Note: the PDK is modified. The flow below ran on ASAP7 with modified .lib files, in which the cells' delays, pin capacitances and power were randomly rescaled. The results are therefore not those of the original ASAP7. The other PDK files (.lef, .gds, wire RC) are unchanged.

### config.mk
export PLATFORM = asap7
export DESIGN_NAME = ball_motion
export DESIGN_NICKNAME = d
export VERILOG_FILES = /design/src/rtl/ball_motion.sv
export SDC_FILE = /design/constraint.sdc
export NUM_CORES = 1
export LEC_CHECK = 0
export ABC_AREA = 1
export BUFFER_PORTS_ARGS = -buffer_cell BUFx2_ASAP7_75t_R
export CELL_PAD_IN_SITES_DETAIL_PLACEMENT = 1
export CELL_PAD_IN_SITES_GLOBAL_PLACEMENT = 2
export CORE_MARGIN = 1
export CORE_UTILIZATION = 36
export CORNER = WC
export DETAILED_ROUTE_END_ITERATION = 10
export PLACE_DENSITY = 0.85
export SLEW_MARGIN = 20
export SYNTH_ARGS = -nofsm -noshare
export SYNTH_HDL_FRONTEND = slang
export SYNTH_SLANG_ARGS = --single-unit
export WC_NLDM_LIB_FILES = /design/modified/asap7sc7p5t_AO_RVT_SS_nldm_211120.lib /design/modified/asap7sc7p5t_INVBUF_RVT_SS_nldm_220122.lib /design/modified/asap7sc7p5t_OA_RVT_SS_nldm_211120.lib /design/modified/asap7sc7p5t_SIMPLE_RVT_SS_nldm_211120.lib /design/modified/asap7sc7p5t_SEQ_RVT_SS_nldm_220123.lib
### constraint.sdc
# times in ps, capacitances in fF
create_clock -name clk -period 840 [get_ports clk]
set_input_delay 168 -clock clk [delete_from_list [all_inputs] [get_ports clk]]
set_output_delay 168 -clock clk [all_outputs]
set_load 5 [all_outputs]
### src/rtl/ball_motion.sv
// Ball kinematics and serve/run/die/over sequencing for the breakout game loop.
// Latency: position/direction registered, updated 1 clk after each movement tick.
// Backpressure: none; collision flags are sampled every clk, RUN-phase flags are latched until the next tick.
//
// Ports:
//   clk, rst       system clock, asynchronous active-low reset
//   iStart         launch request (level; rising edge serves the ball from IDLE)
//   iLevel         speed select, step = iLevel+1 px/tick, level 3 saturates to 3 px
//   iCrash         {left, right, up, down} collision flags from crash detection
//   iBallDie       ball fell below the bottom edge
//   oBall_x/_y     ball centre, fed back to crash detection and the renderer
//   oDir           {dx_neg, dy_neg}, 1 = coordinate decreasing
//   oState         0 IDLE, 1 RUN, 2 DIE, 3 OVER
//   oLives         remaining lives
//   oGameOver      high while in OVER
module ball_motion #(
    parameter int TICK_DIV   = 250000,
    parameter int START_X    = 320,
    parameter int START_Y    = 400,
    parameter int LIVES_INIT = 3,
    parameter int DIE_TICKS  = 64
) (
    input  logic       clk,
    input  logic       rst,
    input  logic       iStart,
    input  logic [1:0] iLevel,
    input  logic [3:0] iCrash,
    input  logic       iBallDie,
    output logic [9:0] oBall_x,
    output logic [9:0] oBall_y,
    output logic [1:0] oDir,
    output logic [1:0] oState,
    output logic [1:0] oLives,
    output logic       oGameOver
);

    // 640x480 screen, ball radius 10: centre must stay within [10, 629] x [10, 469].
    localparam logic [9:0] X_MIN = 10'd10;
    localparam logic [9:0] X_MAX = 10'd629;
    localparam logic [9:0] Y_MIN = 10'd10;
    localparam logic [9:0] Y_MAX = 10'd469;

    localparam int TW = (TICK_DIV > 1) ? $clog2(TICK_DIV) : 1;
    localparam int DW = (DIE_TICKS > 1) ? $clog2(DIE_TICKS) : 1;
    localparam logic [TW-1:0] TICK_LAST = TW'(TICK_DIV - 1);
    localparam logic [DW-1:0] DIE_LAST  = DW'(DIE_TICKS - 1);

    localparam logic [9:0] SERVE_X = 10'(START_X);
    localparam logic [9:0] SERVE_Y = 10'(START_Y);
    localparam logic [1:0] LIVES_0 = 2'(LIVES_INIT);

    typedef enum logic [1:0] {
        S_IDLE = 2'd0,
        S_RUN  = 2'd1,
        S_DIE  = 2'd2,
        S_OVER = 2'd3
    } state_t;

    state_t        r_state,   w_state_nxt;
    logic [9:0]    r_x,       w_x_nxt;
    logic [9:0]    r_y,       w_y_nxt;
    logic          r_dx_neg,  w_dx_neg_nxt;
    logic          r_dy_neg,  w_dy_neg_nxt;
    logic [1:0]    r_lives,   w_lives_nxt;
    logic [3:0]    r_pend,    w_pend_nxt;
    logic [DW-1:0] r_die_cnt, w_die_cnt_nxt;
    logic [TW-1:0] r_tick_cnt;
    logic          r_start_q;

    logic          w_tick;
    logic          w_start_rise;
    logic [3:0]    w_eff;
    logic [1:0]    w_step;
    logic          w_dx_new;
    logic          w_dy_new;
    logic [9:0]    w_x_mv;
    logic [9:0]    w_y_mv;

    // Move one axis by step in 11-bit signed space, then clamp to the play field.
    function automatic logic [9:0] f_move(input logic [9:0] pos, input logic neg,
                                          input logic [1:0] step,
                                          input logic [9:0] lo, input logic [9:0] hi);
        logic signed [10:0] s;
        s = $signed({1'b0, pos});
        if (neg) s = s - $signed({9'd0, step});
        else     s = s + $signed({9'd0, step});
        if (s < $signed({1'b0, lo}))      f_move = lo;
        else if (s > $signed({1'b0, hi})) f_move = hi;
        else                              f_move = s[9:0];
    endfunction

    // Free-running movement tick, independent of state.
    assign w_tick = (r_tick_cnt == TICK_LAST);

    always_ff @(posedge clk or negedge rst) begin
        if (!rst) begin
            r_tick_cnt <= '0;
            r_start_q  <= 1'b0;
        end else begin
            r_tick_cnt <= w_tick ? '0 : r_tick_cnt + TW'(1);
            r_start_q  <= iStart;
        end
    end

    assign w_start_rise = iStart & ~r_start_q;

    // Flags seen during the tick cycle itself are merged with the latched ones.
    assign w_eff  = r_pend | iCrash;
    assign w_step = (iLevel == 2'd3) ? 2'd3 : (iLevel + 2'd1);

    // Horizontal: left pushes right, right pushes left, both toggles.
    always_comb begin
        w_dx_new = r_dx_neg;
        case (w_eff[3:2])
            2'b10:   w_dx_new = 1'b0;
            2'b01:   w_dx_new = 1'b1;
            2'b11:   w_dx_new = ~r_dx_neg;
            default: w_dx_new = r_dx_neg;
        endcase
    end

    // Vertical: up pushes down, down pushes up, both toggles.
    always_comb begin
        w_dy_new = r_dy_neg;
        case (w_eff[1:0])
            2'b10:   w_dy_new = 1'b0;
            2'b01:   w_dy_new = 1'b1;
            2'b11:   w_dy_new = ~r_dy_neg;
            default: w_dy_new = r_dy_neg;
        endcase
    end

    // The move always uses the direction just resolved on this tick.
    assign w_x_mv = f_move(r_x, w_dx_new, w_step, X_MIN, X_MAX);
    assign w_y_mv = f_move(r_y, w_dy_new, w_step, Y_MIN, Y_MAX);

    always_comb begin
        w_state_nxt   = r_state;
        w_x_nxt       = r_x;
        w_y_nxt       = r_y;
        w_dx_neg_nxt  = r_dx_neg;
        w_dy_neg_nxt  = r_dy_neg;
        w_lives_nxt   = r_lives;
        w_pend_nxt    = r_pend;
        w_die_cnt_nxt = r_die_cnt;
        case (r_state)
            S_IDLE: begin
                if (w_start_rise) w_state_nxt = S_RUN;
            end
            S_RUN: begin
                // Death takes priority over a coincident tick: no move that cycle.
                if (iBallDie) begin
                    w_state_nxt   = S_DIE;
                    w_lives_nxt   = (r_lives == 2'd0) ? 2'd0 : r_lives - 2'd1;
                    w_pend_nxt    = 4'd0;
                    w_die_cnt_nxt = '0;
                end else if (w_tick) begin
                    w_dx_neg_nxt = w_dx_new;
                    w_dy_neg_nxt = w_dy_new;
                    w_x_nxt      = w_x_mv;
                    w_y_nxt      = w_y_mv;
                    w_pend_nxt   = 4'd0;
                end else begin
                    w_pend_nxt = r_pend | iCrash;
                end
            end
            S_DIE: begin
                if (w_tick) begin
                    if (r_die_cnt == DIE_LAST) begin
                        if (r_lives == 2'd0) begin
                            w_state_nxt = S_OVER;
                        end else begin
                            w_state_nxt  = S_IDLE;
                            w_x_nxt      = SERVE_X;
                            w_y_nxt      = SERVE_Y;
                            w_dx_neg_nxt = 1'b0;
                            w_dy_neg_nxt = 1'b1;
                        end
                    end else begin
                        w_die_cnt_nxt = r_die_cnt + DW'(1);
                    end
                end
            end
            S_OVER: begin
                w_state_nxt = S_OVER;
            end
            default: w_state_nxt = S_IDLE;
        endcase
    end

    always_ff @(posedge clk or negedge rst) begin
        if (!rst) begin
            r_state   <= S_IDLE;
            r_x       <= SERVE_X;
            r_y       <= SERVE_Y;
            r_dx_neg  <= 1'b0;
            r_dy_neg  <= 1'b1;
            r_lives   <= LIVES_0;
            r_pend    <= 4'd0;
            r_die_cnt <= '0;
        end else begin
            r_state   <= w_state_nxt;
            r_x       <= w_x_nxt;
            r_y       <= w_y_nxt;
            r_dx_neg  <= w_dx_neg_nxt;
            r_dy_neg  <= w_dy_neg_nxt;
            r_lives   <= w_lives_nxt;
            r_pend    <= w_pend_nxt;
            r_die_cnt <= w_die_cnt_nxt;
        end
    end

    assign oBall_x   = r_x;
    assign oBall_y   = r_y;
    assign oDir      = {r_dx_neg, r_dy_neg};
    assign oState    = r_state;
    assign oLives    = r_lives;
    assign oGameOver = (r_state == S_OVER);

endmodule

### asap7_excerpts/config.mk
# Excerpt of asap7/config.mk
# The design's config.mk overrides what is set with ?=.
export DONT_USE_CELLS          = *x1p*_ASAP7* *xp*_ASAP7*
export DONT_USE_CELLS          += SDF* ICG*
export PLACE_DENSITY ?= 0.60
export MIN_ROUTING_LAYER       ?= M2
export MIN_CLK_ROUTING_LAYER   ?= M4
export MAX_ROUTING_LAYER       ?= M7
### asap7_excerpts/tech.lef
# Excerpt of asap7/lef/asap7_tech_1x_201209.lef
LAYER M2
  TYPE ROUTING ;
  DIRECTION HORIZONTAL ;
  WIDTH 0.018 ;
  PITCH 0.045 0.036 ;
END M2
LAYER M3
  TYPE ROUTING ;
  DIRECTION VERTICAL ;
  PITCH 0.036 ;
  WIDTH 0.018 ;
END M3
LAYER M4
  TYPE ROUTING ;
  DIRECTION HORIZONTAL ;
  PITCH 0.048 ;
  WIDTH 0.024 ;
END M4
LAYER M5
  TYPE ROUTING ;
  DIRECTION VERTICAL ;
  PITCH 0.048 ;
  WIDTH 0.024 ;
END M5
LAYER M6
  TYPE ROUTING ;
  DIRECTION HORIZONTAL ;
  PITCH 0.064 ;
  WIDTH 0.032 ;
END M6
LAYER M7
  TYPE ROUTING ;
  DIRECTION VERTICAL ;
  PITCH 0.064 ;
  WIDTH 0.032 ;
  TYPE ROUTING ;
  DIRECTION VERTICAL ;
END M7
# Excerpt of asap7/lef/asap7sc7p5t_28_R_1x_220121a.lef
SITE asap7sc7p5t
  CLASS CORE ;
  SIZE 0.054 BY 0.270 ;
END asap7sc7p5t
### asap7_excerpts/setRC.tcl
# Excerpt of asap7/setRC.tcl
# Resistance in kohm and capacitance in fF, per um of wire. Final timing uses extracted values instead.
set_layer_rc -layer M2 -resistance 4.62311E-02 -capacitance 1.84542E-01
set_layer_rc -layer M3 -resistance 3.63251E-02 -capacitance 1.53955E-01
set_layer_rc -layer M4 -resistance 2.03083E-02 -capacitance 1.89434E-01
set_layer_rc -layer M5 -resistance 1.93005E-02 -capacitance 1.71593E-01
set_layer_rc -layer M6 -resistance 1.18619E-02 -capacitance 1.76146E-01
set_layer_rc -layer M7 -resistance 1.25311E-02 -capacitance 1.47030E-01
set_wire_rc -signal -resistance 3.23151E-02 -capacitance 1.73323E-01
set_wire_rc -clock -resistance 5.13971E-02 -capacitance 1.44549E-01
### asap7_excerpts/modified/cells.lib
/* Modified .lib (not the original ASAP7 values) */
/* An excerpt, not the whole library; the values are the modified ones that the flow read. Cells:
   for some kinds of gate, the type with the most instances after synthesis of the first run. It
   also covers part of the worst setup path after layout of the first run. Some of that path's arcs
   have their delay table, with only the index points near the path's slews and loads. Where several
   tables fit an arc's edges, the slowest sets its delay; tables that set no delay on this path are
   left out. Further tables are examples, with their first few index points only. All files have the
   units and conditions of the first. Everything else is left out. */
/* /design/modified/asap7sc7p5t_AO_RVT_SS_nldm_211120.lib (modified) */
library (asap7sc7p5t_AO_RVT_SS_nldm_211120) {
  delay_model : table_lookup;
  capacitive_load_unit (1,ff);
  leakage_power_unit : "1pW";
  time_unit : "1ps";
  voltage_unit : "1V";
  input_threshold_pct_fall : 50;
  input_threshold_pct_rise : 50;
  nom_voltage : 0.63;
  output_threshold_pct_fall : 50;
  output_threshold_pct_rise : 50;
  slew_lower_threshold_pct_fall : 10;
  slew_lower_threshold_pct_rise : 10;
  slew_upper_threshold_pct_fall : 90;
  slew_upper_threshold_pct_rise : 90;
  lu_table_template (delay_template_7x7_x1) {
    variable_1 : input_net_transition;
    variable_2 : total_output_net_capacitance;
  }
  cell (AOI21x1_ASAP7_75t_R) {
    area : 0.11664;
    leakage_power () {
      value : 1229.96;
    }
    pin (Y) {
      direction : output;
      function : "(!A1 * !B) + (!A2 * !B)";
      timing () {
        related_pin : "A1";
        timing_sense : negative_unate;
        timing_type : combinational;
        cell_rise (delay_template_7x7_x1) {
          index_1 ("40, 80");
          index_2 ("1.44, 2.88, 5.76");
          values ( \
            "34.8179, 47.4068, 71.2093", \
            "42.6528, 57.8903, 84.0561" \
          );
        }
      }
    }
    pin (A1) {
      direction : input;
      capacitance : 1.1221;
      rise_capacitance : 1.11268;
      fall_capacitance : 1.1221;
    }
    pin (A2) {
      direction : input;
      capacitance : 0.965034;
      rise_capacitance : 0.965034;
      fall_capacitance : 0.962582;
    }
    pin (B) {
      direction : input;
      capacitance : 1.16232;
      rise_capacitance : 1.16232;
      fall_capacitance : 1.16002;
    }
  }
}
/* /design/modified/asap7sc7p5t_INVBUF_RVT_SS_nldm_220122.lib (modified) */
library (asap7sc7p5t_INVBUF_RVT_SS_nldm_211120) {
  lu_table_template (delay_template_7x7_x1) {
    variable_1 : input_net_transition;
    variable_2 : total_output_net_capacitance;
  }
  power_lut_template (power_template_7x7_x1) {
    variable_1 : input_transition_time;
    variable_2 : total_output_net_capacitance;
  }
  cell (BUFx2_ASAP7_75t_R) {
    area : 0.0729;
    leakage_power () {
      value : 1433.28;
    }
    pin (Y) {
      direction : output;
      function : "A";
    }
    pin (A) {
      direction : input;
      capacitance : 0.491305;
      rise_capacitance : 0.491305;
      fall_capacitance : 0.491184;
    }
  }
  cell (BUFx3_ASAP7_75t_R) {
    area : 0.08748;
    pin (Y) {
      direction : output;
      function : "A";
      timing () {
        related_pin : "A";
        timing_sense : positive_unate;
        timing_type : combinational;
        cell_fall (delay_template_7x7_x1) {
          index_1 ("40, 80");
          index_2 ("1.44, 2.88");
          values ( \
            "68.1521, 74.3421", \
            "87.6464, 94.4299" \
          );
        }
      }
    }
    pin (A) {
      direction : input;
      capacitance : 0.570076;
      rise_capacitance : 0.570026;
      fall_capacitance : 0.570076;
    }
  }
  cell (INVx1_ASAP7_75t_R) {
    area : 0.04374;
    leakage_power () {
      value : 891.019;
    }
    pin (Y) {
      direction : output;
      function : "!A";
      timing () {
        related_pin : "A";
        timing_sense : negative_unate;
        timing_type : combinational;
        cell_rise (delay_template_7x7_x1) {
          index_1 ("20, 40, 80");
          index_2 ("0.72, 1.44, 2.88");
          values ( \
            "16.731, 22.0317, 32.2472", \
            "22.1845, 29.5088, 40.5964", \
            "29.4029, 39.6017, 54.9164" \
          );
        }
      }
      internal_power () {
        related_pin : "A";
        rise_power (power_template_7x7_x1) {
          index_1 ("5, 10");
          index_2 ("0.72, 1.44, 2.88");
          values ( \
            "0.0882081, 0.0895698, 0.0905378", \
            "0.0856866, 0.0876275, 0.0887686" \
          );
        }
      }
    }
    pin (A) {
      direction : input;
      capacitance : 0.54404;
      rise_capacitance : 0.54404;
      fall_capacitance : 0.543425;
    }
  }
}
/* /design/modified/asap7sc7p5t_OA_RVT_SS_nldm_211120.lib (modified) */
library (asap7sc7p5t_OA_RVT_SS_nldm_211120) {
  lu_table_template (delay_template_7x7_x1) {
    variable_1 : input_net_transition;
    variable_2 : total_output_net_capacitance;
  }
  cell (OA21x2_ASAP7_75t_R) {
    area : 0.10206;
    leakage_power () {
      value : 2246.11;
    }
    pin (Y) {
      direction : output;
      function : "(A1 * B) + (A2 * B)";
      timing () {
        related_pin : "A1";
        timing_sense : positive_unate;
        timing_type : combinational;
        cell_rise (delay_template_7x7_x1) {
          index_1 ("5, 10, 20");
          index_2 ("1.44, 2.88");
          values ( \
            "53.4492, 63.7191", \
            "56.1593, 66.4433", \
            "62.2698, 72.5049" \
          );
        }
      }
    }
    pin (A1) {
      direction : input;
      capacitance : 0.554045;
      rise_capacitance : 0.548997;
      fall_capacitance : 0.554045;
    }
    pin (A2) {
      direction : input;
      capacitance : 0.586358;
      rise_capacitance : 0.586358;
      fall_capacitance : 0.585517;
    }
    pin (B) {
      direction : input;
      capacitance : 0.574137;
      rise_capacitance : 0.574137;
      fall_capacitance : 0.567591;
    }
  }
}
/* /design/modified/asap7sc7p5t_SIMPLE_RVT_SS_nldm_211120.lib (modified) */
library (asap7sc7p5t_SIMPLE_RVT_SS_nldm_211120) {
  lu_table_template (delay_template_7x7_x1) {
    variable_1 : input_net_transition;
    variable_2 : total_output_net_capacitance;
  }
  power_lut_template (power_template_7x7_x1) {
    variable_1 : input_transition_time;
    variable_2 : total_output_net_capacitance;
  }
  cell (AND2x4_ASAP7_75t_R) {
    area : 0.1458;
    pin (Y) {
      direction : output;
      function : "(A * B)";
      timing () {
        related_pin : "A";
        timing_sense : positive_unate;
        timing_type : combinational;
        cell_rise (delay_template_7x7_x1) {
          index_1 ("20, 40, 80");
          index_2 ("2.88, 5.76");
          values ( \
            "38.6275, 45.5309", \
            "44.5438, 51.4504", \
            "53.5147, 60.6432" \
          );
        }
      }
    }
    pin (A) {
      direction : input;
      capacitance : 0.781307;
      rise_capacitance : 0.781307;
      fall_capacitance : 0.765278;
    }
    pin (B) {
      direction : input;
      capacitance : 0.750196;
      rise_capacitance : 0.749754;
      fall_capacitance : 0.750196;
    }
  }
  cell (AND3x1_ASAP7_75t_R) {
    area : 0.08748;
    leakage_power () {
      value : 1115.77;
    }
    pin (Y) {
      direction : output;
      function : "(A * B * C)";
    }
    pin (A) {
      direction : input;
      capacitance : 0.449908;
      rise_capacitance : 0.448578;
      fall_capacitance : 0.449908;
    }
    pin (B) {
      direction : input;
      capacitance : 0.419129;
      rise_capacitance : 0.419129;
      fall_capacitance : 0.411627;
    }
    pin (C) {
      direction : input;
      capacitance : 0.418481;
      rise_capacitance : 0.418481;
      fall_capacitance : 0.409529;
    }
  }
  cell (FAx1_ASAP7_75t_R) {
    area : 0.20412;
    leakage_power () {
      value : 2442.96;
    }
    pin (CON) {
      direction : output;
      function : "(!A * !B) + (!A * !CI) + (!B * !CI)";
      timing () {
        related_pin : "B";
        timing_sense : negative_unate;
        timing_type : combinational;
        when : "(A * !CI)";
        cell_fall (delay_template_7x7_x1) {
          index_1 ("40, 80");
          index_2 ("0.72, 1.44");
          values ( \
            "49.0909, 58.8121", \
            "64.7789, 77.2092" \
          );
        }
      }
    }
    pin (SN) {
      direction : output;
      function : "(A * B * !CI) + (A * !B * CI) + (!A * B * CI) + (!A * !B * !CI)";
    }
    pin (A) {
      direction : input;
      capacitance : 1.64779;
      rise_capacitance : 1.64779;
      fall_capacitance : 1.64456;
    }
    pin (B) {
      direction : input;
      capacitance : 1.80297;
      rise_capacitance : 1.80198;
      fall_capacitance : 1.80297;
    }
    pin (CI) {
      direction : input;
      capacitance : 1.36818;
      rise_capacitance : 1.36367;
      fall_capacitance : 1.36818;
    }
  }
  cell (NAND2x1_ASAP7_75t_R) {
    area : 0.08748;
    leakage_power () {
      value : 928.109;
    }
    pin (Y) {
      direction : output;
      function : "(!A) + (!B)";
    }
    pin (A) {
      direction : input;
      capacitance : 0.758417;
      rise_capacitance : 0.758417;
      fall_capacitance : 0.731784;
    }
    pin (B) {
      direction : input;
      capacitance : 0.758044;
      rise_capacitance : 0.757969;
      fall_capacitance : 0.758044;
    }
  }
  cell (NAND2x2_ASAP7_75t_R) {
    area : 0.1458;
    pin (Y) {
      direction : output;
      function : "(!A) + (!B)";
      timing () {
        related_pin : "B";
        timing_sense : negative_unate;
        timing_type : combinational;
        cell_rise (delay_template_7x7_x1) {
          index_1 ("20, 40");
          index_2 ("1.44, 2.88, 5.76");
          values ( \
            "26.2055, 33.2941, 47.5016", \
            "34.4378, 43.7747, 58.4375" \
          );
        }
      }
    }
    pin (A) {
      direction : input;
      capacitance : 1.4688;
      rise_capacitance : 1.4688;
      fall_capacitance : 1.41887;
    }
    pin (B) {
      direction : input;
      capacitance : 1.56698;
      rise_capacitance : 1.56698;
      fall_capacitance : 1.56508;
    }
  }
  cell (NOR2x1_ASAP7_75t_R) {
    area : 0.08748;
    leakage_power () {
      value : 1257.85;
    }
    pin (Y) {
      direction : output;
      function : "(!A * !B)";
      timing () {
        related_pin : "B";
        timing_sense : negative_unate;
        timing_type : combinational;
        cell_rise (delay_template_7x7_x1) {
          index_1 ("20, 40, 80");
          index_2 ("0.72, 1.44, 2.88, 5.76");
          values ( \
            "17.8349, 22.9469, 33.0708, 52.9128", \
            "22.1327, 29.0109, 39.9171, 59.7413", \
            "27.4496, 36.496, 51.259, 73.7897" \
          );
        }
      }
      internal_power () {
        related_pin : "B";
        rise_power (power_template_7x7_x1) {
          index_1 ("5, 10, 20");
          index_2 ("0.72, 1.44, 2.88");
          values ( \
            "0.148622, 0.150785, 0.151973", \
            "0.144637, 0.147232, 0.149402", \
            "0.141423, 0.143534, 0.146774" \
          );
        }
      }
    }
    pin (A) {
      direction : input;
      capacitance : 0.911999;
      rise_capacitance : 0.885699;
      fall_capacitance : 0.911999;
    }
    pin (B) {
      direction : input;
      capacitance : 0.926984;
      rise_capacitance : 0.926984;
      fall_capacitance : 0.925313;
    }
  }
  cell (OR3x1_ASAP7_75t_R) {
    area : 0.08748;
    leakage_power () {
      value : 913.322;
    }
    pin (Y) {
      direction : output;
      function : "(A) + (B) + (C)";
      timing () {
        related_pin : "A";
        timing_sense : positive_unate;
        timing_type : combinational;
        cell_rise (delay_template_7x7_x1) {
          index_1 ("5, 10, 20");
          index_2 ("0.72, 1.44");
          values ( \
            "22.5234, 28.2294", \
            "24.5653, 30.2994", \
            "28.6374, 34.341" \
          );
        }
      }
    }
    pin (A) {
      direction : input;
      capacitance : 0.439343;
      rise_capacitance : 0.439343;
      fall_capacitance : 0.438751;
    }
    pin (B) {
      direction : input;
      capacitance : 0.408722;
      rise_capacitance : 0.403447;
      fall_capacitance : 0.408722;
    }
    pin (C) {
      direction : input;
      capacitance : 0.409139;
      rise_capacitance : 0.401992;
      fall_capacitance : 0.409139;
    }
  }
  cell (TIEHIx1_ASAP7_75t_R) {
    area : 0.04374;
    leakage_power () {
      value : 0.767394;
    }
    pin (H) {
      direction : output;
      function : "1";
    }
  }
  cell (XOR2x2_ASAP7_75t_R) {
    area : 0.16038;
    leakage_power () {
      value : 2863.63;
    }
    pin (Y) {
      direction : output;
      function : "(A * !B) + (!A * B)";
      timing () {
        related_pin : "A";
        timing_sense : positive_unate;
        timing_type : combinational;
        when : "!B";
        cell_rise (delay_template_7x7_x1) {
          index_1 ("5, 10");
          index_2 ("1.44, 2.88, 5.76");
          values ( \
            "51.5106, 61.0315, 77.436", \
            "53.7819, 63.2825, 79.6754" \
          );
        }
      }
    }
    pin (A) {
      direction : input;
      capacitance : 0.787947;
      rise_capacitance : 0.728662;
      fall_capacitance : 0.787947;
    }
    pin (B) {
      direction : input;
      capacitance : 0.838075;
      rise_capacitance : 0.838075;
      fall_capacitance : 0.830631;
    }
  }
}
/* /design/modified/asap7sc7p5t_SEQ_RVT_SS_nldm_220123.lib (modified) */
library (asap7sc7p5t_SEQ_RVT_SS_nldm_220123) {
  lu_table_template (delay_template_7x7) {
    variable_1 : input_net_transition;
    variable_2 : total_output_net_capacitance;
  }
  power_lut_template (passive_power_template_7x1) {
    variable_1 : input_transition_time;
  }
  cell (DFFASRHQNx1_ASAP7_75t_R) {
    area : 0.37908;
    leakage_power () {
      value : 2923.2;
    }
    pin (QN) {
      direction : output;
      function : "IQN";
      timing () {
        related_pin : "CLK";
        timing_sense : non_unate;
        timing_type : rising_edge;
        cell_fall (delay_template_7x7) {
          index_1 ("80, 160");
          index_2 ("1.44, 2.88");
          values ( \
            "131.296, 147.784", \
            "149.467, 165.95" \
          );
        }
      }
    }
    pin (CLK) {
      direction : input;
      capacitance : 0.447001;
      rise_capacitance : 0.447001;
      fall_capacitance : 0.446398;
      internal_power () {
        when : "(!D * !RESETN * !SETN * !QN)";
        rise_power (passive_power_template_7x1) {
          index_1 ("5, 10");
          values ( \
            "0.199532, 0.198054" \
          );
        }
      }
    }
    pin (D) {
      direction : input;
      capacitance : 0.543645;
      rise_capacitance : 0.543645;
      fall_capacitance : 0.537344;
    }
    pin (RESETN) {
      direction : input;
      capacitance : 0.725146;
      rise_capacitance : 0.725146;
      fall_capacitance : 0.722098;
    }
    pin (SETN) {
      direction : input;
      capacitance : 1.0572;
      rise_capacitance : 1.0572;
      fall_capacitance : 1.05668;
    }
    ff (IQN,IQNN) {
      clear : "!SETN";
      clocked_on : "CLK";
      next_state : "!D";
      preset : "!RESETN";
    }
  }
}
Results with the modified .lib:
After elaboration in Yosys (flattened, before gate mapping) --
Index checks and enable logic that the tools add are counted.
Cells by class: add/subtract/negate cells 8, order comparisons 4, eq/ne operators 20, multiplexer cells 47, bitwise operators 5, reduce and logical (&&, ||, !) cells 7
Operators by type and width (count):
- 10-bit 2-to-1 mux | 14
- 10-bit case mux with 2 select lines | 2
- 10-bit by 2-bit adder with 11-bit output | 2
- 11-bit by 5-bit less-than comparator with 1-bit output, second input constant | 2
- 11-bit 2-to-1 mux | 2
- 10-bit by 2-bit subtractor with 11-bit output | 2
- 18-bit by 1-bit adder with 18-bit output, second input constant | 1
- 18-bit equality test, second input constant | 1
- 18-bit 2-to-1 mux | 1
- 6-bit 2-to-1 mux | 3
- 2-bit != test, second input constant | 8
- 2-bit equality test, second input constant | 7
- 2-bit 2-to-1 mux | 7
- 6-bit case mux with 2 select lines | 1
- 11-bit by 10-bit > comparator with 1-bit output, second input constant | 1
- 11-bit > comparator, second input constant | 1
- 1-bit 2-to-1 mux | 10
- 4-bit 2-to-1 mux | 2
- 2-bit case mux with 4 select lines | 1
- 4-bit AND reduction | 2
- 6-bit by 1-bit adder with 6-bit output, second input constant | 1
- 2-bit by 1-bit equality test with 1-bit output, second input constant | 3
- 6-bit equality test, second input constant | 1
- 1-bit case mux with 3 select lines | 2
- 10 further kinds | 14
Storage, ports and cells: flip-flop bits (word level) 55, input bits 10, output and inout port bits 27, word-level logic and storage cells 101

Logic depth before layout (Yosys ltp) --
Gate-level depths: netlist of the first run.
depth after elaboration 10, depth in mapped cells 22, mapped depth without buffers 22

Worst setup path after synthesis of the first run --
No wires, ideal clock.
path type in2reg, from input iCrash[1], to register r_y[3], in the netlist oBall_y[3], setup time 39.7 ps, arrival 903.1 ps, required time 800.3 ps, path slack -102.8 ps, cell stages on the path 21, buffers on the path 0, path through INVx1 AOI21x1 NOR3x1 NOR2x1 FAx1 INVx1 NOR3x1 AOI21x1 NOR2x1 NOR2x1 AND2x2 NOR2x1 NAND2x1 NOR2x1 AOI21x1 NOR2x2 NOR2x1 NOR2x1 NOR2x1 NOR2x1 INVx2
On the way: word-level cells in the longest chain between the ends 10
Ends and longest elaborated chain:
- from (decl) | line 27 | input logic [3:0] iCrash,
- 4-bit bitwise OR * | line 108 | assign w_eff = r_pend | iCrash;
- 2-bit equality test or 2-bit by 1-bit equality test with 1-bit output (tied branches) | line 125 | case (w_eff[1:0])
- 1-bit case mux with 3 select lines * | line 125
- 11-bit 2-to-1 mux * | line 85 | if (neg) s = s - $signed({9'd0, step});
- 11-bit by 10-bit > comparator with 1-bit output | line 88 | else if (s > $signed({1'b0, hi})) f_move = hi;
- 10-bit 2-to-1 mux | line 88
- 10-bit 2-to-1 mux * | line 87 | if (s < $signed({1'b0, lo})) f_move = lo;
- 10-bit 2-to-1 mux * | line 157 | end else if (w_tick) begin
- 10-bit 2-to-1 mux * | line 152 | if (iBallDie) begin
- 10-bit case mux with 2 select lines * | line 146 | case (r_state)
- to (signal assigned) | line 204 | r_y <= w_y_nxt;
- to (decl) | line 61 | logic [9:0] r_y, w_y_nxt;
Mark *: on every way between the ends. The rest lies on a longest branch, timed or not. The select of a mux whose other input is x is not followed. A chain may end at the register's enable or synchronous reset.

Final worst setup path of the first run --
from register r_pend[0], to register r_y[3], in the netlist oBall_y[3]
On the way: word-level cells in the longest chain between the ends 10
Ends and longest elaborated chain:
- from (decl) | line 65 | logic [3:0] r_pend, w_pend_nxt;
- from (signal assigned) | line 208 | r_pend <= w_pend_nxt;
- 4-bit bitwise OR * | line 108
- 2-bit equality test or 2-bit by 1-bit equality test with 1-bit output (tied branches) | line 125
- 1-bit case mux with 3 select lines * | line 125
- 11-bit 2-to-1 mux * | line 85
- 11-bit by 10-bit > comparator with 1-bit output | line 88
- 10-bit 2-to-1 mux | line 88
- 10-bit 2-to-1 mux * | line 87
- 10-bit 2-to-1 mux * | line 157
- 10-bit 2-to-1 mux * | line 152
- 10-bit case mux with 2 select lines * | line 146
Marked as above.

Use of the excerpt's cells after synthesis of the first run --
Instances and area:
- NOR2x1 | count 144, total area 12.597 µm²
- INVx1 | count 117, total area 5.118 µm²
- DFFASRHQNx1 | count 54, total area 20.470 µm²
- AOI21x1 | count 39, total area 4.549 µm²
- XOR2x2 | count 21, total area 3.368 µm²
- OA21x2 | count 18, total area 1.837 µm²
- AND3x1 | count 18, total area 1.575 µm²
- NAND2x1 | count 17, total area 1.487 µm²
- NAND2x2 | count 5, total area 0.729 µm²
- BUFx2 | count 4, total area 0.292 µm²
- FAx1 | count 2, total area 0.408 µm²
- OR3x1 | count 2, total area 0.175 µm²
- AND2x4 | count 1, total area 0.146 µm²
- TIEHIx1 | count 1, total area 0.044 µm²
- types not in the excerpt (25) | count 131, total area 15.994 µm²
- all cells | count 574, total area 68.788 µm²

Cell delays on the worst setup path of the routed design of the first run --
Extracted parasitics: loads include the wires, and delays are computed at the effective capacitance, not at the whole load.
Launch: path type reg2reg, clock arrival at the launching flip-flop 173.1 ps
Arcs:
- DFFASRHQNx1 | arc CLK->QN, transitions rise->fall, wire delay to the input 0.0 ps, input slew 87.9 ps, fanout 3, load 1.94 fF, arc delay 138.8 ps, arrival at the output 311.8 ps
- BUFx3 | arc A->Y, transitions fall->fall, wire delay to the input 0.2 ps, input slew 59.1 ps, fanout 1, load 1.07 fF, arc delay 75.8 ps, arrival at the output 387.8 ps
- AOI21x1 | arc A2->Y, transitions fall->rise, wire delay to the input 0.1 ps, input slew 24.1 ps, fanout 2, load 2.50 fF, arc delay 39.8 ps, arrival at the output 427.7 ps
- NOR3x1 | arc A->Y, transitions rise->fall, wire delay to the input 0.4 ps, input slew 65.9 ps, fanout 1, load 1.19 fF, arc delay 34.6 ps, arrival at the output 462.8 ps
- NOR2x1 | arc B->Y, transitions fall->rise, wire delay to the input 0.1 ps, input slew 38.2 ps, fanout 2, load 3.63 fF, arc delay 44.2 ps, arrival at the output 507.1 ps
- FAx1 | arc B->CON, transitions rise->fall, wire delay to the input 0.9 ps, input slew 67.5 ps, fanout 1, load 0.66 fF, arc delay 58.9 ps, arrival at the output 566.8 ps
- INVx1 | arc A->Y, transitions fall->rise, wire delay to the input 0.0 ps, input slew 61.5 ps, fanout 2, load 1.87 fF, arc delay 38.8 ps, arrival at the output 605.7 ps
- NOR3x1 | arc B->Y, transitions rise->fall, wire delay to the input 0.2 ps, input slew 47.7 ps, fanout 2, load 2.04 fF, arc delay 39.0 ps, arrival at the output 644.9 ps
- AOI21x1 | arc A1->Y, transitions fall->rise, wire delay to the input 0.2 ps, input slew 55.0 ps, fanout 3, load 3.39 fF, arc delay 55.5 ps, arrival at the output 700.5 ps
- NOR2x1 | arc B->Y, transitions rise->fall, wire delay to the input 0.4 ps, input slew 84.1 ps, fanout 1, load 1.23 fF, arc delay 36.3 ps, arrival at the output 737.3 ps
- NOR2x1 | arc B->Y, transitions fall->rise, wire delay to the input 0.1 ps, input slew 35.7 ps, fanout 2, load 1.78 fF, arc delay 30.2 ps, arrival at the output 767.6 ps
- AND2x4 | arc A->Y, transitions rise->rise, wire delay to the input 0.1 ps, input slew 39.9 ps, fanout 1, load 1.97 fF, arc delay 42.3 ps, arrival at the output 810.0 ps
- NOR2x2 | arc B->Y, transitions rise->fall, wire delay to the input 0.2 ps, input slew 18.7 ps, fanout 3, load 3.83 fF, arc delay 22.7 ps, arrival at the output 832.8 ps
- NAND2x2 | arc B->Y, transitions fall->rise, wire delay to the input 0.7 ps, input slew 34.5 ps, fanout 1, load 1.01 fF, arc delay 29.5 ps, arrival at the output 863.0 ps
- NOR2x1 | arc B->Y, transitions rise->fall, wire delay to the input 0.1 ps, input slew 37.4 ps, fanout 1, load 1.11 fF, arc delay 24.4 ps, arrival at the output 887.5 ps
- AOI21x1 | arc A2->Y, transitions fall->rise, wire delay to the input 0.1 ps, input slew 24.3 ps, fanout 2, load 2.66 fF, arc delay 41.3 ps, arrival at the output 929.0 ps
- NOR2x2 | arc A->Y, transitions rise->fall, wire delay to the input 0.2 ps, input slew 67.6 ps, fanout 6, load 6.06 fF, arc delay 49.3 ps, arrival at the output 978.5 ps
- NOR2x1 | arc B->Y, transitions fall->rise, wire delay to the input 0.4 ps, input slew 52.8 ps, fanout 1, load 1.26 fF, arc delay 29.4 ps, arrival at the output 1008.4 ps
- NOR2x1 | arc B->Y, transitions rise->fall, wire delay to the input 0.2 ps, input slew 37.5 ps, fanout 1, load 1.01 fF, arc delay 23.7 ps, arrival at the output 1032.3 ps
- NOR2x1 | arc B->Y, transitions fall->rise, wire delay to the input 0.1 ps, input slew 29.7 ps, fanout 1, load 1.03 fF, arc delay 22.5 ps, arrival at the output 1054.8 ps
- NOR2x1 | arc B->Y, transitions rise->fall, wire delay to the input 0.1 ps, input slew 31.5 ps, fanout 1, load 1.26 fF, arc delay 23.5 ps, arrival at the output 1078.5 ps
- INVx2 | arc A->Y, transitions fall->rise, wire delay to the input 0.1 ps, input slew 27.0 ps, fanout 1, load 0.57 fF, arc delay 13.9 ps, arrival at the output 1092.5 ps
End of the path: arrival 1092.6 ps, required time 989.4 ps, path slack -103.2 ps

Results with the modified .lib:
==> results of run 1 <==
metal layers:
layer,vias up,global-route usage,wire length (um)
M1,2074,-,-
M2,2822,0.170,589
M3,159,0.164,797
M4,28,0.0165,83
M5,0,0.0139,28
M6,0,0,0
M7,-,0,0
sequential cells by signal, summed over array words and instances (netlist names):
signal	cells
oBall_x	10
r_start_q	1
r_dx_neg	1
r_die_cnt	6
oState	2
r_tick_cnt	18
oBall_y	9
r_dy_neg	1
oLives	2
r_pend	4
cells in the final DEF (no fill, tap or decap), drive strengths merged:
cell / instances
INV: 141
AND4: 5
AND5: 3
AOI211: 1
NOR3: 34
OA21: 18
BUF: 147
AOI22: 4
DFFASRHQN: 54
FA: 2
XNOR2: 2
AND3: 19
OAI21: 1
AND2: 10
OR3: 2
NOR2: 161
AO21: 18
TIEHI: 54
AOI21: 39
AO221: 1
OA22: 3
AO32: 1
AO22: 3
TIELO: 1
NAND2: 22
NAND3: 1
XOR2: 22
timing repair:
item | CTS | global route
pin swaps | 35 | 27
gates resized for setup | 15 | 14
hold endpoints to repair | 1 | 0
setup buffers | 6 | 8
cloned | 1 | 0
endpoints found under the setup margin | 19 | 20
hold buffers | 1 | 0
synthesized netlist by cell type, types with 2 or more instances:
| master | n |
|---|---|
| AND2x2 | 9 |
| AND3x1 | 18 |
| AND4x1 | 5 |
| AND5x1 | 3 |
| AO21x1 | 17 |
| AO22x1 | 3 |
| AOI21x1 | 39 |
| AOI22x1 | 4 |
| BUFx2 | 4 |
| BUFx6f | 2 |
| DFFASRHQNx1 | 54 |
| FAx1 | 2 |
| INVx1 | 117 |
| INVx2 | 21 |
| NAND2x1 | 17 |
| NAND2x2 | 5 |
| NOR2x1 | 144 |
| NOR2x2 | 16 |
| NOR3x1 | 32 |
| NOR3x2 | 2 |
| OA21x2 | 18 |
| OA22x2 | 3 |
| OR3x1 | 2 |
| XNOR2x2 | 2 |
| XOR2x2 | 21 |
per-stage QoR:
step           std cells  hold WS [ps]   util
2_1_floorplan        627          92.2      -
3_3_place_gp         846          95.1  0.456
3_5_place_dp         846          96.0  0.456
4_1_cts              862          7.38  0.470
5_1_grt              869          1.57  0.477
6_report             869          7.00  0.477
report_power, final:
group          total (W)  internal, W  switching [W]
registers      0.0000661    0.0000561     0.00000987
clock network  0.0000393    0.0000190      0.0000203
logic           0.000319     0.000135       0.000183
final timing paths:
check                                     end  cells after the start
worst max-delay path               oBall_y[3]                     21
worst min-delay path             r_die_cnt[3]                      1
worst max register to register     oBall_y[3]                     21
worst min register to register  r_tick_cnt[0]                      0
max in group asynchronous          oBall_x[8]                      2
min in group clk                    oState[0]                      3
kinds of logic after synthesis:
kind of cell,after synthesis
adder cells (fa/ha/maj),2
other,2
buffers and inverters,147
XOR/XNOR,24
AO/OA/AOI/OAI,89
flip-flops,54
AND/OR/NAND/NOR,256
final cells by class:
cell class              instances  area, um2
inverters                     140       6.88
clock inverters                 1     0.0729
clock buffers                   7       1.02
well taps                     100       2.92
tie cells                      55       2.41
fillers                      1284       97.3
repair buffers                140       12.2
flip-flops and latches         54       20.5
multi-input cells             372       42.7
==> summary.md, run 1 <==
| Metric | Value |
|---|---|
| Run status | `complete, but fails checks` |
| Failing checks | `negative setup slack` |
| Beginning of the critical path | `r_pend[0]` |
| Avg WL per Cell | `around 1.7 um` |
| Main combinational cell family by area after synthesis | `simple AND/OR/NAND/NOR gates` |
| Post-synthesis compound-gate area fraction | `0.145` |
| ANT cells | `0` |
| Ys Warns | `1` |
| Worst skew pair latency | `175 ps` |
| Delay-heaviest family, CP | `simple AND/OR/NAND/NOR gates` |
| RSZ-0062 raised after global routing | `true` |
| Simple-gate share of the synthesized area | `0.388` |
| DR DRC count | `0` |
| Crit path buf inv count | `3` |
| CP Data Arrival Time | `1093 ps` |
| Post-synthesis sequential area ratio | `0.298` |
| CP Cell Sequence | `BUFx3, AOI21x1, NOR3x1, NOR2x1, FAx1, INVx1, NOR3x1, AOI21x1, NOR2x1, NOR2x1, AND2x4, NOR2x2, NAND2x2, NOR2x1, AOI21x1, NOR2x2, NOR2x1, NOR2x1, NOR2x1, NOR2x1, INVx2` |
| Worst reg2reg setup slack | `-103 ps` |
| CTS tree | `done` |
| Final instance area | `~89 um2` |
| Final setup vio count | `18` |
| Final Skew | `12.8 ps` |
| CP endpoint kind | `register` |
| Die height | `15.8 um` |
| CP startpoint kind | `register` |
| Detailed-router iteration count before antenna repair | `4` |
| Max stage delay on crit path | `139 ps` |
| Initial Utilization | `0.370` |
| Pwr dens | `4790 mW/mm2` |
| Largest area contributor in the netlist | `DFFASRHQNx1` |
| Number of global-route vias before repair | `5149` |
| Peak supply drop | `1.22 mV` |
| Die area | `250 um2` |
| CP Data Required Time | `989 ps` |
| Final layout net count | `780` |
| Synth Register Bits | `54` |
| Worst Tran Pin Value | `208 ps` |
| I/O pins | `37` |
| Ys flop type | `DFFASRHQNx1` |
| Setup TNS | `-1206 ps` |
| Post-Syn Area per Cell | `0.120 um2` |
| Most common cell on crit path | `NOR2x1` |
| Type of the tightest min-delay check | `input pin to asynchronous set/reset pin` |
| Vias/cell | `5.85` |
| Crit-path slowest cell | `DFFASRHQNx1` |
| Largest net degree at the start of global routing | `29` |
| Drt initial violations | `84` |
| Post-synthesis async set-or-reset flop share | `1.00` |
| FP Rows | `50` |
| Vias | `between 5000 and 6000` |
| Post-synthesis xor/xnor area fraction | `0.0562` |
| Worst-path clk slew | `88 ps` |
| Core area | `186 um2` |
| Top post-synthesis cells by area | `DFFASRHQNx1 30%, NOR2x1 18%, NOR3x1 7.5%, INVx1 7.4%, AOI21x1 6.6%` |
| Post-layout min period | `943 ps` |
| Library cells used by synthesis | `39` |
| Buffers on Ports | `35` |
| WS Path Type | `register to register` |
| Routability cong. | `0.553` |
| Die width | `15.8 um` |
| Htree depth | `2` |
| Remaining Overflow, GRT | `0` |
| Adder-cell area share of the yosys netlist | `0.00593` |
| Fin. Hold Viols | `0` |
| Fin. max-slew vios | `0` |
| Hpwl dp | `between 1 and 1.5 mm` |
| Deepest clock path buffer count | `2` |
| Layout area overhead | `28.8%` |
| Reg2reg start | `r_pend[0]` |
| Share of layout cells above drive strength 1 | `0.367` |
| Pleak | `816 nW` |
| Post-Synthesis Cells | `574` |
| First-pass GRT wire length | `2.45 mm` |
| Worst Slack Setup Final | `-103 ps` |
| Sink Count | `54` |
| FMAX | `1.06 GHz` |
| DP Area | `84.8 um2` |
| Final Total Pwr | `0.000424 W` |
| Worst slack, placed | `-193 ps` |
| Post-synth top area share | `0.298` |
| Post-route antenna net violation count | `0` |
| CTS root buffer | `BUFx4` |
| MaxCap Viol Count | `0` |
| GRT Util Overall | `0.0757` |
| Synth Cell Area | `~70 um2` |
| Slew margin rel. | `0.351` |
| Total CTS buffers | `5` |
| WL final | `1.50 mm` |
| CP max FO | `6` |
| Final worst-path cycle share | `1.12` |
No activity file was read; power rests on OpenSTA's default activity.
==> inputs of run 2 (changes only) <==
--- a/config.mk
+++ b/config.mk
@@ -5,12 +5,11 @@
 export SDC_FILE = /design/constraint.sdc
 export NUM_CORES = 1
 export LEC_CHECK = 0
-export ABC_AREA = 1
 export BUFFER_PORTS_ARGS = -buffer_cell BUFx2_ASAP7_75t_R
 export CELL_PAD_IN_SITES_DETAIL_PLACEMENT = 1
 export CELL_PAD_IN_SITES_GLOBAL_PLACEMENT = 2
 export CORE_MARGIN = 1
-export CORE_UTILIZATION = 36
+export CORE_UTILIZATION = 37
 export CORNER = WC
 export DETAILED_ROUTE_END_ITERATION = 10
 export PLACE_DENSITY = 0.85
Results with the modified .lib:
==> summary.md, run 2 <==
| Metric | Value |
|---|---|
| Post-Syn Area per Cell | `0.132 um2 (+10%)` |
| Synth cell count leaders | `54 x DFFASRHQNx1, 43 x INVx1, 30 x AO21x1, 30 x OA21x2, 29 x AND2x2` |
| Worst R2R Path Depth | `13 (-38%)` |
| Post-synthesis async set-or-reset flop share | `1.00 (unchanged)` |
| Largest area contributor in the netlist | `DFFASRHQNx1` |
| Synth Cell Area | `61.6 um2 (-10%)` |
| Count leader, synth | `DFFASRHQNx1` |
| CP Data Arrival Time | `1202 ps (+109 ps)` |
| DP Area | `73.5 um2 (-13%)` |
| Final worst-path cycle share | `1.26 (+0.137)` |
| Ys flop type | `DFFASRHQNx1` |
| GRT Util Overall | `0.0827 (+0.00697)` |
| Switching Fraction | `0.431 (-0.0724)` |
| Fin. max-slew vios | `0 (unchanged)` |
| CP max FO | `6 (unchanged)` |
| Deepest clock path buffer count | `2 (unchanged)` |
| Vias | `5104 (+0.41%)` |
| Final instance area | `75.7 um2 (-15%)` |
| CTS tree | `done` |
| Die height | `14.9 um (-5.8%)` |
| Post-layout min period | `1058 ps (+115 ps)` |
| Failing checks | `negative setup slack` |
| Worst reg2reg setup slack | `-218 ps (-115 ps)` |
| Final layout net count | `626 (-20%)` |
| Final Skew | `18.3 ps (+5.49 ps)` |
| Simple-gate share of the synthesized area | `0.264 (-0.124)` |
| Vias/cell | `7.20 (+23%)` |
| Pwr dens | `2580 mW/mm2 (-46%)` |
| Final setup vio count | `17 (-1)` |
| Type of the tightest min-delay check | `input pin to asynchronous set/reset pin` |
| CP endpoint kind | `register` |
| Worst Tran Pin Value | `212 ps (+4.63 ps)` |
| Post-synth top area share | `0.332 (+0.0346)` |
| Post-route antenna net violation count | `0 (unchanged)` |
| I/O pins | `37 (unchanged)` |
| WS Path Type | `register to register` |
| Post-Synthesis Cells | `467 (-19%)` |
| Library cells used by synthesis | `42 (+7.7%)` |
| Post-synthesis compound-gate area fraction | `0.275 (+0.131)` |
| Drt initial violations | `102 (+21%)` |
| Initial Utilization | `0.378 (+0.00776)` |
| Post-synthesis xor/xnor area fraction | `0.0547 (-0.00151)` |
| Worst skew pair latency | `184 ps (+9 ps)` |
| ANT cells | `0 (unchanged)` |
| Slew margin rel. | `0.336 (-0.0145)` |
| Critical R2R Capture | `oBall_y[0]` |
| Die width | `14.9 um (-5.8%)` |
| Proportion of power drawn by the clock network | `0.173 (+0.080)` |
| Hpwl dp | `1.20 mm (-3.8%)` |
| Main combinational cell family by area after synthesis | `compound AO/OA/AOI/OAI gates` |
| Synth Register Bits | `54 (unchanged)` |
| CP startpoint kind | `register` |
| Ys Warns | `1 (unchanged)` |
| Peak supply drop | `0.838 mV (-31%)` |
| Reg2reg start | `r_dy_neg` |
| Fin. Hold Viols | `0 (unchanged)` |
| Max FFs per register | `18 (unchanged)` |
| Pleak | `729 nW (-11%)` |
| Routability cong. | `0.563 (+1.7%)` |
| Worst-path clk slew | `99 ps (+11 ps)` |
| Post-synthesis sequential area ratio | `0.332 (+0.0346)` |
| Share of layout cells above drive strength 1 | `0.411 (+0.0447)` |
| FP Rows | `47 (-6.0%)` |
| Htree depth | `2 (unchanged)` |
| Logic pwr share | `0.549 (-0.202)` |
| Total CTS buffers | `5 (unchanged)` |
| Beginning of the critical path | `r_dy_neg` |
| CTS root buffer | `BUFx4` |
| Layout area overhead | `22.8%` |
| RSZ-0062 raised after global routing | `true` |
| CP Data Required Time | `984 ps (-6 ps)` |
| Largest net degree at the start of global routing | `43 (+48%)` |
| WL final | `1.51 mm (+0.93%)` |
| Most frequent cells in the layout | `69 x BUFx3, 54 x DFFASRHQNx1, 54 x TIEHIx1, 40 x INVx1, 36 x BUFx2` |
| Remaining Overflow, GRT | `0 (unchanged)` |
| Most common cell after layout, fill and taps aside | `BUFx3` |
| Number of global-route vias before repair | `4722 (-8.3%)` |
| Die area | `222 um2 (-11%)` |
| Int Power | `0.000110 W (-47%)` |
| Sequential share of power | `0.279 (+0.123)` |
| Core area | `163 um2 (-12%)` |
| First-pass GRT wire length | `2.40 mm (-1.9%)` |
| Adder-cell area share of the yosys netlist | `0.00663 (+0.000691)` |
| MaxCap Viol Count | `0 (unchanged)` |
| Avg WL per Cell | `2.13 um (+24%)` |
| Net Switching | `0.0000842 W (-61%)` |
| Run status | `complete, but fails checks` |
| FMAX | `0.945 GHz (-11%)` |
| Worst Slack Setup Final | `-218 ps (-115 ps)` |
| Utilization of the core after routing | `0.464 (-0.0129)` |
| Top post-synthesis cells by area | `DFFASRHQNx1 33%, OA21x2 5.0%, AO21x1 4.3%, AND2x2 4.1%, XNOR2x2 3.6%` |
| Sink Count | `54 (unchanged)` |
| DR DRC count | `0 (unchanged)` |
| Register with the most flip-flops | `r_tick_cnt` |
| Detailed-router iteration count before antenna repair | `4 (unchanged)` |
| Buffers on Ports | `35 (unchanged)` |
==> run 2: power by group through the flow <==
stage                     clock network [W]  registers [W]   logic, W
after floorplan                           0      0.0000539  0.0000841
after global placement                    0      0.0000552   0.000102
after detailed placement                  0      0.0000554   0.000104
after CTS                         0.0000345      0.0000544   0.000106
after global routing              0.0000363      0.0000549   0.000112
final                             0.0000337      0.0000545   0.000107
==> run 2: repair_timing <==
action / CTS / global route
setup buffers: 4 / 4
pin swaps: 22 / 15
hold endpoints to repair: 13 / 0
hold buffers: 2 / 0
gates cloned: 0 / 0
resized for setup: 10 / 2
endpoints found under the setup margin: 19 / 19
==> run 2: worst max-delay path, cell delays in order, from the launching register on <==
cell,delay [ps]
DFFASRHQNx1,151
OA21x2,86
OA21x2,71
NOR2x1,30
FAx1,65
INVx1,50
OR5x1,83
OR5x1,87
OA21x2,58
XNOR2x2,80
AND5x1,50
OA21x2,88
OA21x2,85
OAI22x1,37
==> run 2: worst max path at each step <==
stage / end / slack (ps) / cells after the start
after floorplan: oBall_y[0] / -251 / 15
after global placement: oBall_y[0] / -290 / 15
after detailed placement: oBall_y[0] / -306 / 15
after CTS: oBall_y[0] / -224 / 13
after global routing: oBall_y[0] / -249 / 13
final: oBall_y[0] / -218 / 13
==> run 2: stage by stage <==
step / setup WS (ps) / TNS, ps / cells / power [W] / hold slack (ps)
floorplan: -251 / -3248 / 520 / 0.000138 / 98.7
global placement: -290 / -4385 / 693 / 0.000158 / 102
detailed placement: -306 / -4605 / 693 / 0.000159 / 106
CTS: -224 / -2949 / 707 / 0.000195 / 22.5
global route: -249 / -3364 / 709 / 0.000203 / 12.1
finish: -218 / -2833 / 709 / 0.000195 / 24.4
==> run 2: kinds of logic (layout without fill, tap and decap cells) <==
kind of cell	count (synthesis)	count (layout)
flops	54	54
buf+inv	72	167
xor+xnor	21	21
compound gates	145	145
fa+ha+maj	2	2
simple gates	171	171
other cells	2	55
==> run 2: per-layer routing <==
| layer | wire length (um) | GRT usage | share of wire |
|---|---|---|---|
| M5 | 29 | 0.0190 | 0.019 |
| M3 | 758 | 0.170 | 0.50 |
| M6 | 0 | 0 | 0 |
| M7 | 0 | 0 | 0 |
| M4 | 97 | 0.0147 | 0.064 |
| M2 | 627 | 0.197 | 0.41 |
==> run 2: final cells by class <==
class	count	area, um2
clock buffer	5	0.510
fill	1100	87.4
inverter	49	2.32
multi-input combinational	339	37.3
sequential	54	20.5
timing repair buffer	110	9.36
clock inverter	3	0.525
tap	94	2.74
tie	55	2.41
==> inputs of run 3 (changes only) <==
--- a/config.mk
+++ b/config.mk
@@ -13,7 +13,7 @@
 export CORNER = WC
 export DETAILED_ROUTE_END_ITERATION = 10
 export PLACE_DENSITY = 0.85
-export SLEW_MARGIN = 20
+export SETUP_SLACK_MARGIN = 30.0
 export SYNTH_ARGS = -nofsm -noshare
 export SYNTH_HDL_FRONTEND = slang
 export SYNTH_SLANG_ARGS = --single-unit
Results with the modified .lib:
==> summary.md, run 3 (synthesized netlist as in run 2, its figures left out) <==
| Metric | Value |
|---|---|
| Run status | `complete, but fails checks` |
| Failing checks | `negative setup slack` |
| Drt initial violations | `103 (+0.98%)` |
| Max FFs per register | `18 (unchanged)` |
| ANT cells | `0 (unchanged)` |
| Core area | `163 um2 (unchanged)` |
| Hold depth | `2` |
| Initial Utilization | `0.378 (unchanged)` |
| Layout area overhead | `22.7% (about the same)` |
| DR DRC count | `0 (unchanged)` |
| MaxCap Viol Count | `0 (unchanged)` |
| CP max FO | `6 (unchanged)` |
| Post-route antenna net violation count | `0 (unchanged)` |
| Share of layout cells above drive strength 1 | `0.412 (about the same)` |
| Pleak | `732 nW (+0.48%)` |
| Final setup vio count | `19 (+2)` |
| I/O pins | `37 (unchanged)` |
| Pwr dens | `2570 mW/mm2 (-0.40%)` |
| Slew margin rel. | `0.287 (-0.0495)` |
| Final worst-path cycle share | `1.25 (-0.00992)` |
| Min-delay src | `iBallDie` |
| CP endpoint kind | `register` |
| FP Rows | `47 (unchanged)` |
| CP Data Required Time | `989 ps (+5 ps)` |
| Worst skew pair latency | `181 ps (-3 ps)` |
| Worst R2R Path Depth | `13 (unchanged)` |
| Post-layout min period | `1050 ps (-8.33 ps)` |
| Buffers on Ports | `35 (unchanged)` |
| Worst Slack Setup Final | `-210 ps (+8.33 ps)` |
| Final layout net count | `628 (+0.32%)` |
| WS Path Type | `register to register` |
| Worst Tran Pin Value | `228 ps (+15.8 ps)` |
| GRT Util Overall | `0.0813 (-0.00135)` |
| Hold Path Sink | `r_die_cnt[5]` |
| Detailed-router iteration count before antenna repair | `4 (unchanged)` |
| Register with the most flip-flops | `r_tick_cnt` |
| Worst-path clk slew | `93 ps (-7 ps)` |
| Vias/cell | `7.11 (-1.2%)` |
| Peak supply drop | `1.03 mV (+22%)` |
| CTS tree | `done` |
| WL final | `1.50 mm (-1.1%)` |
| Critical R2R Capture | `oBall_y[1]` |
| Routability cong. | `0.576 (+2.3%)` |
| Remaining Overflow, GRT | `0 (unchanged)` |
| Total CTS buffers | `5 (unchanged)` |
| CP Data Arrival Time | `1198 ps (-4 ps)` |
| Die width | `14.9 um (unchanged)` |
| Fill cells | `1116 (+1.5%)` |
| Fin. max-slew vios | `0 (unchanged)` |
| Hpwl dp | `1.19 mm (-0.33%)` |
| RSZ-0062 raised after global routing | `true` |
| Die area | `222 um2 (unchanged)` |
| Type of the tightest min-delay check | `input pin to register` |
| Die height | `14.9 um (unchanged)` |
| DP Cell Count | `693 (unchanged)` |
| CTS root buffer | `BUFx4` |
| Htree depth | `2 (unchanged)` |
| Hold slack final | `34.4 ps (+9.93 ps)` |
| Final Skew | `16.3 ps (-1.96 ps)` |
| First-pass GRT wire length | `2.39 mm (-0.71%)` |
| Reg2reg start | `r_dy_neg` |
| Deepest clock path buffer count | `2 (unchanged)` |
| Largest net degree at the start of global routing | `32 (-26%)` |
| Vias | `5058 (-0.90%)` |
| Most frequent cells in the layout | `71 x BUFx3, 54 x DFFASRHQNx1, 54 x TIEHIx1, 40 x INVx1, 36 x BUFx2` |
| Sink Count | `54 (unchanged)` |
| Avg WL per Cell | `2.10 um (-1.4%)` |
| Worst reg2reg setup slack | `-210 ps (+8 ps)` |
| FMAX | `0.953 GHz (+0.79%)` |
| Number of global-route vias before repair | `4825 (+2.2%)` |
| Final Non-Filler Cells | `711 (+0.28%)` |
| Most common cell after layout, fill and taps aside | `BUFx3` |
| CP startpoint kind | `register` |
| Fin. Hold Viols | `0 (unchanged)` |
## run 3: cell types whose count changed in the layout (fill, tap and decap cells not counted)
cell	change
AO22x1	+1
INVx5	-1
INVx8	+1
CKINVDCx8	-1
AND2x4	-1
AO22x2	-1
INVx6	+1
BUFx3	+2
AND2x2	+1
## run 3: power by group
| group | internal (W) | switching [W] |
|---|---|---|
| logic | 0.0000511 | 0.0000545 |
| registers | 0.0000480 | 0.00000639 |
| clock network | 0.0000111 | 0.0000227 |
## run 3: cell type report
cell class,count,area [um2],share of cell area
Sequential cell,54,20.5,0.271
Tie cell,55,2.41,0.0318
Inverter,49,2.32,0.0307
Multi-Input combinational cell,339,37.3,0.493
Clock buffer,5,0.510,0.00675
Timing Repair Buffer,112,9.54,0.126
Clock inverter,3,0.365,0.00482
Tap cell,94,2.74,0.0363
## run 3: repair_timing
item                                    CTS  global route
pin swaps                                18             7
endpoints found under the hold margin     1             1
setup buffers                             3             6
endpoints found under the setup margin   19            22
hold buffers                              1             1
gates resized for setup                   8             0
## run 3: how the worst max path moves through the flow
stage / endpoint / start / slack [ps]
2_1_floorplan: oBall_y[0] / iCrash[1] / -251
3_3_place_gp: oBall_y[0] / iCrash[1] / -289
3_5_place_dp: oBall_y[0] / iCrash[1] / -307
4_1_cts: oBall_y[1] / r_dy_neg / -228
5_1_grt: oBall_y[1] / r_dy_neg / -253
6_report: oBall_y[1] / r_dy_neg / -210
## run 3: through the flow
step	cell area [um2]	util	power (W)	TNS [ps]	worst slack (ps)
5_1_grt	75.6	0.464	0.000203	-3475	-253
3_5_place_dp	73.5	0.451	0.000159	-4655	-307
3_3_place_gp	73.5	0.451	0.000157	-4359	-289
4_1_cts	75.0	0.460	0.000193	-2952	-228
2_1_floorplan	64.4	-	0.000138	-3248	-251
6_report	75.6	0.464	0.000194	-2754	-210
## run 3: metal layers
metal	up-vias	global-route usage	wire length, um
M1	1913	-	-
M2	2882	0.190	604
M3	241	0.170	764
M4	22	0.0168	101
M5	0	0.0157	24
M6	0	0	0
M7	-	0	0
## run 3: critical path, stage by stage (launching register included)
cell	delay [ps]
DFFASRHQNx1	151
OA21x2	87
OA21x2	71
NOR2x1	30
FAx1	66
INVx1	48
OR5x1	82
OR5x1	87
OA21x2	58
XNOR2x2	84
AND5x1	76
OA21x2	87
AO21x1	49
AO22x1	43
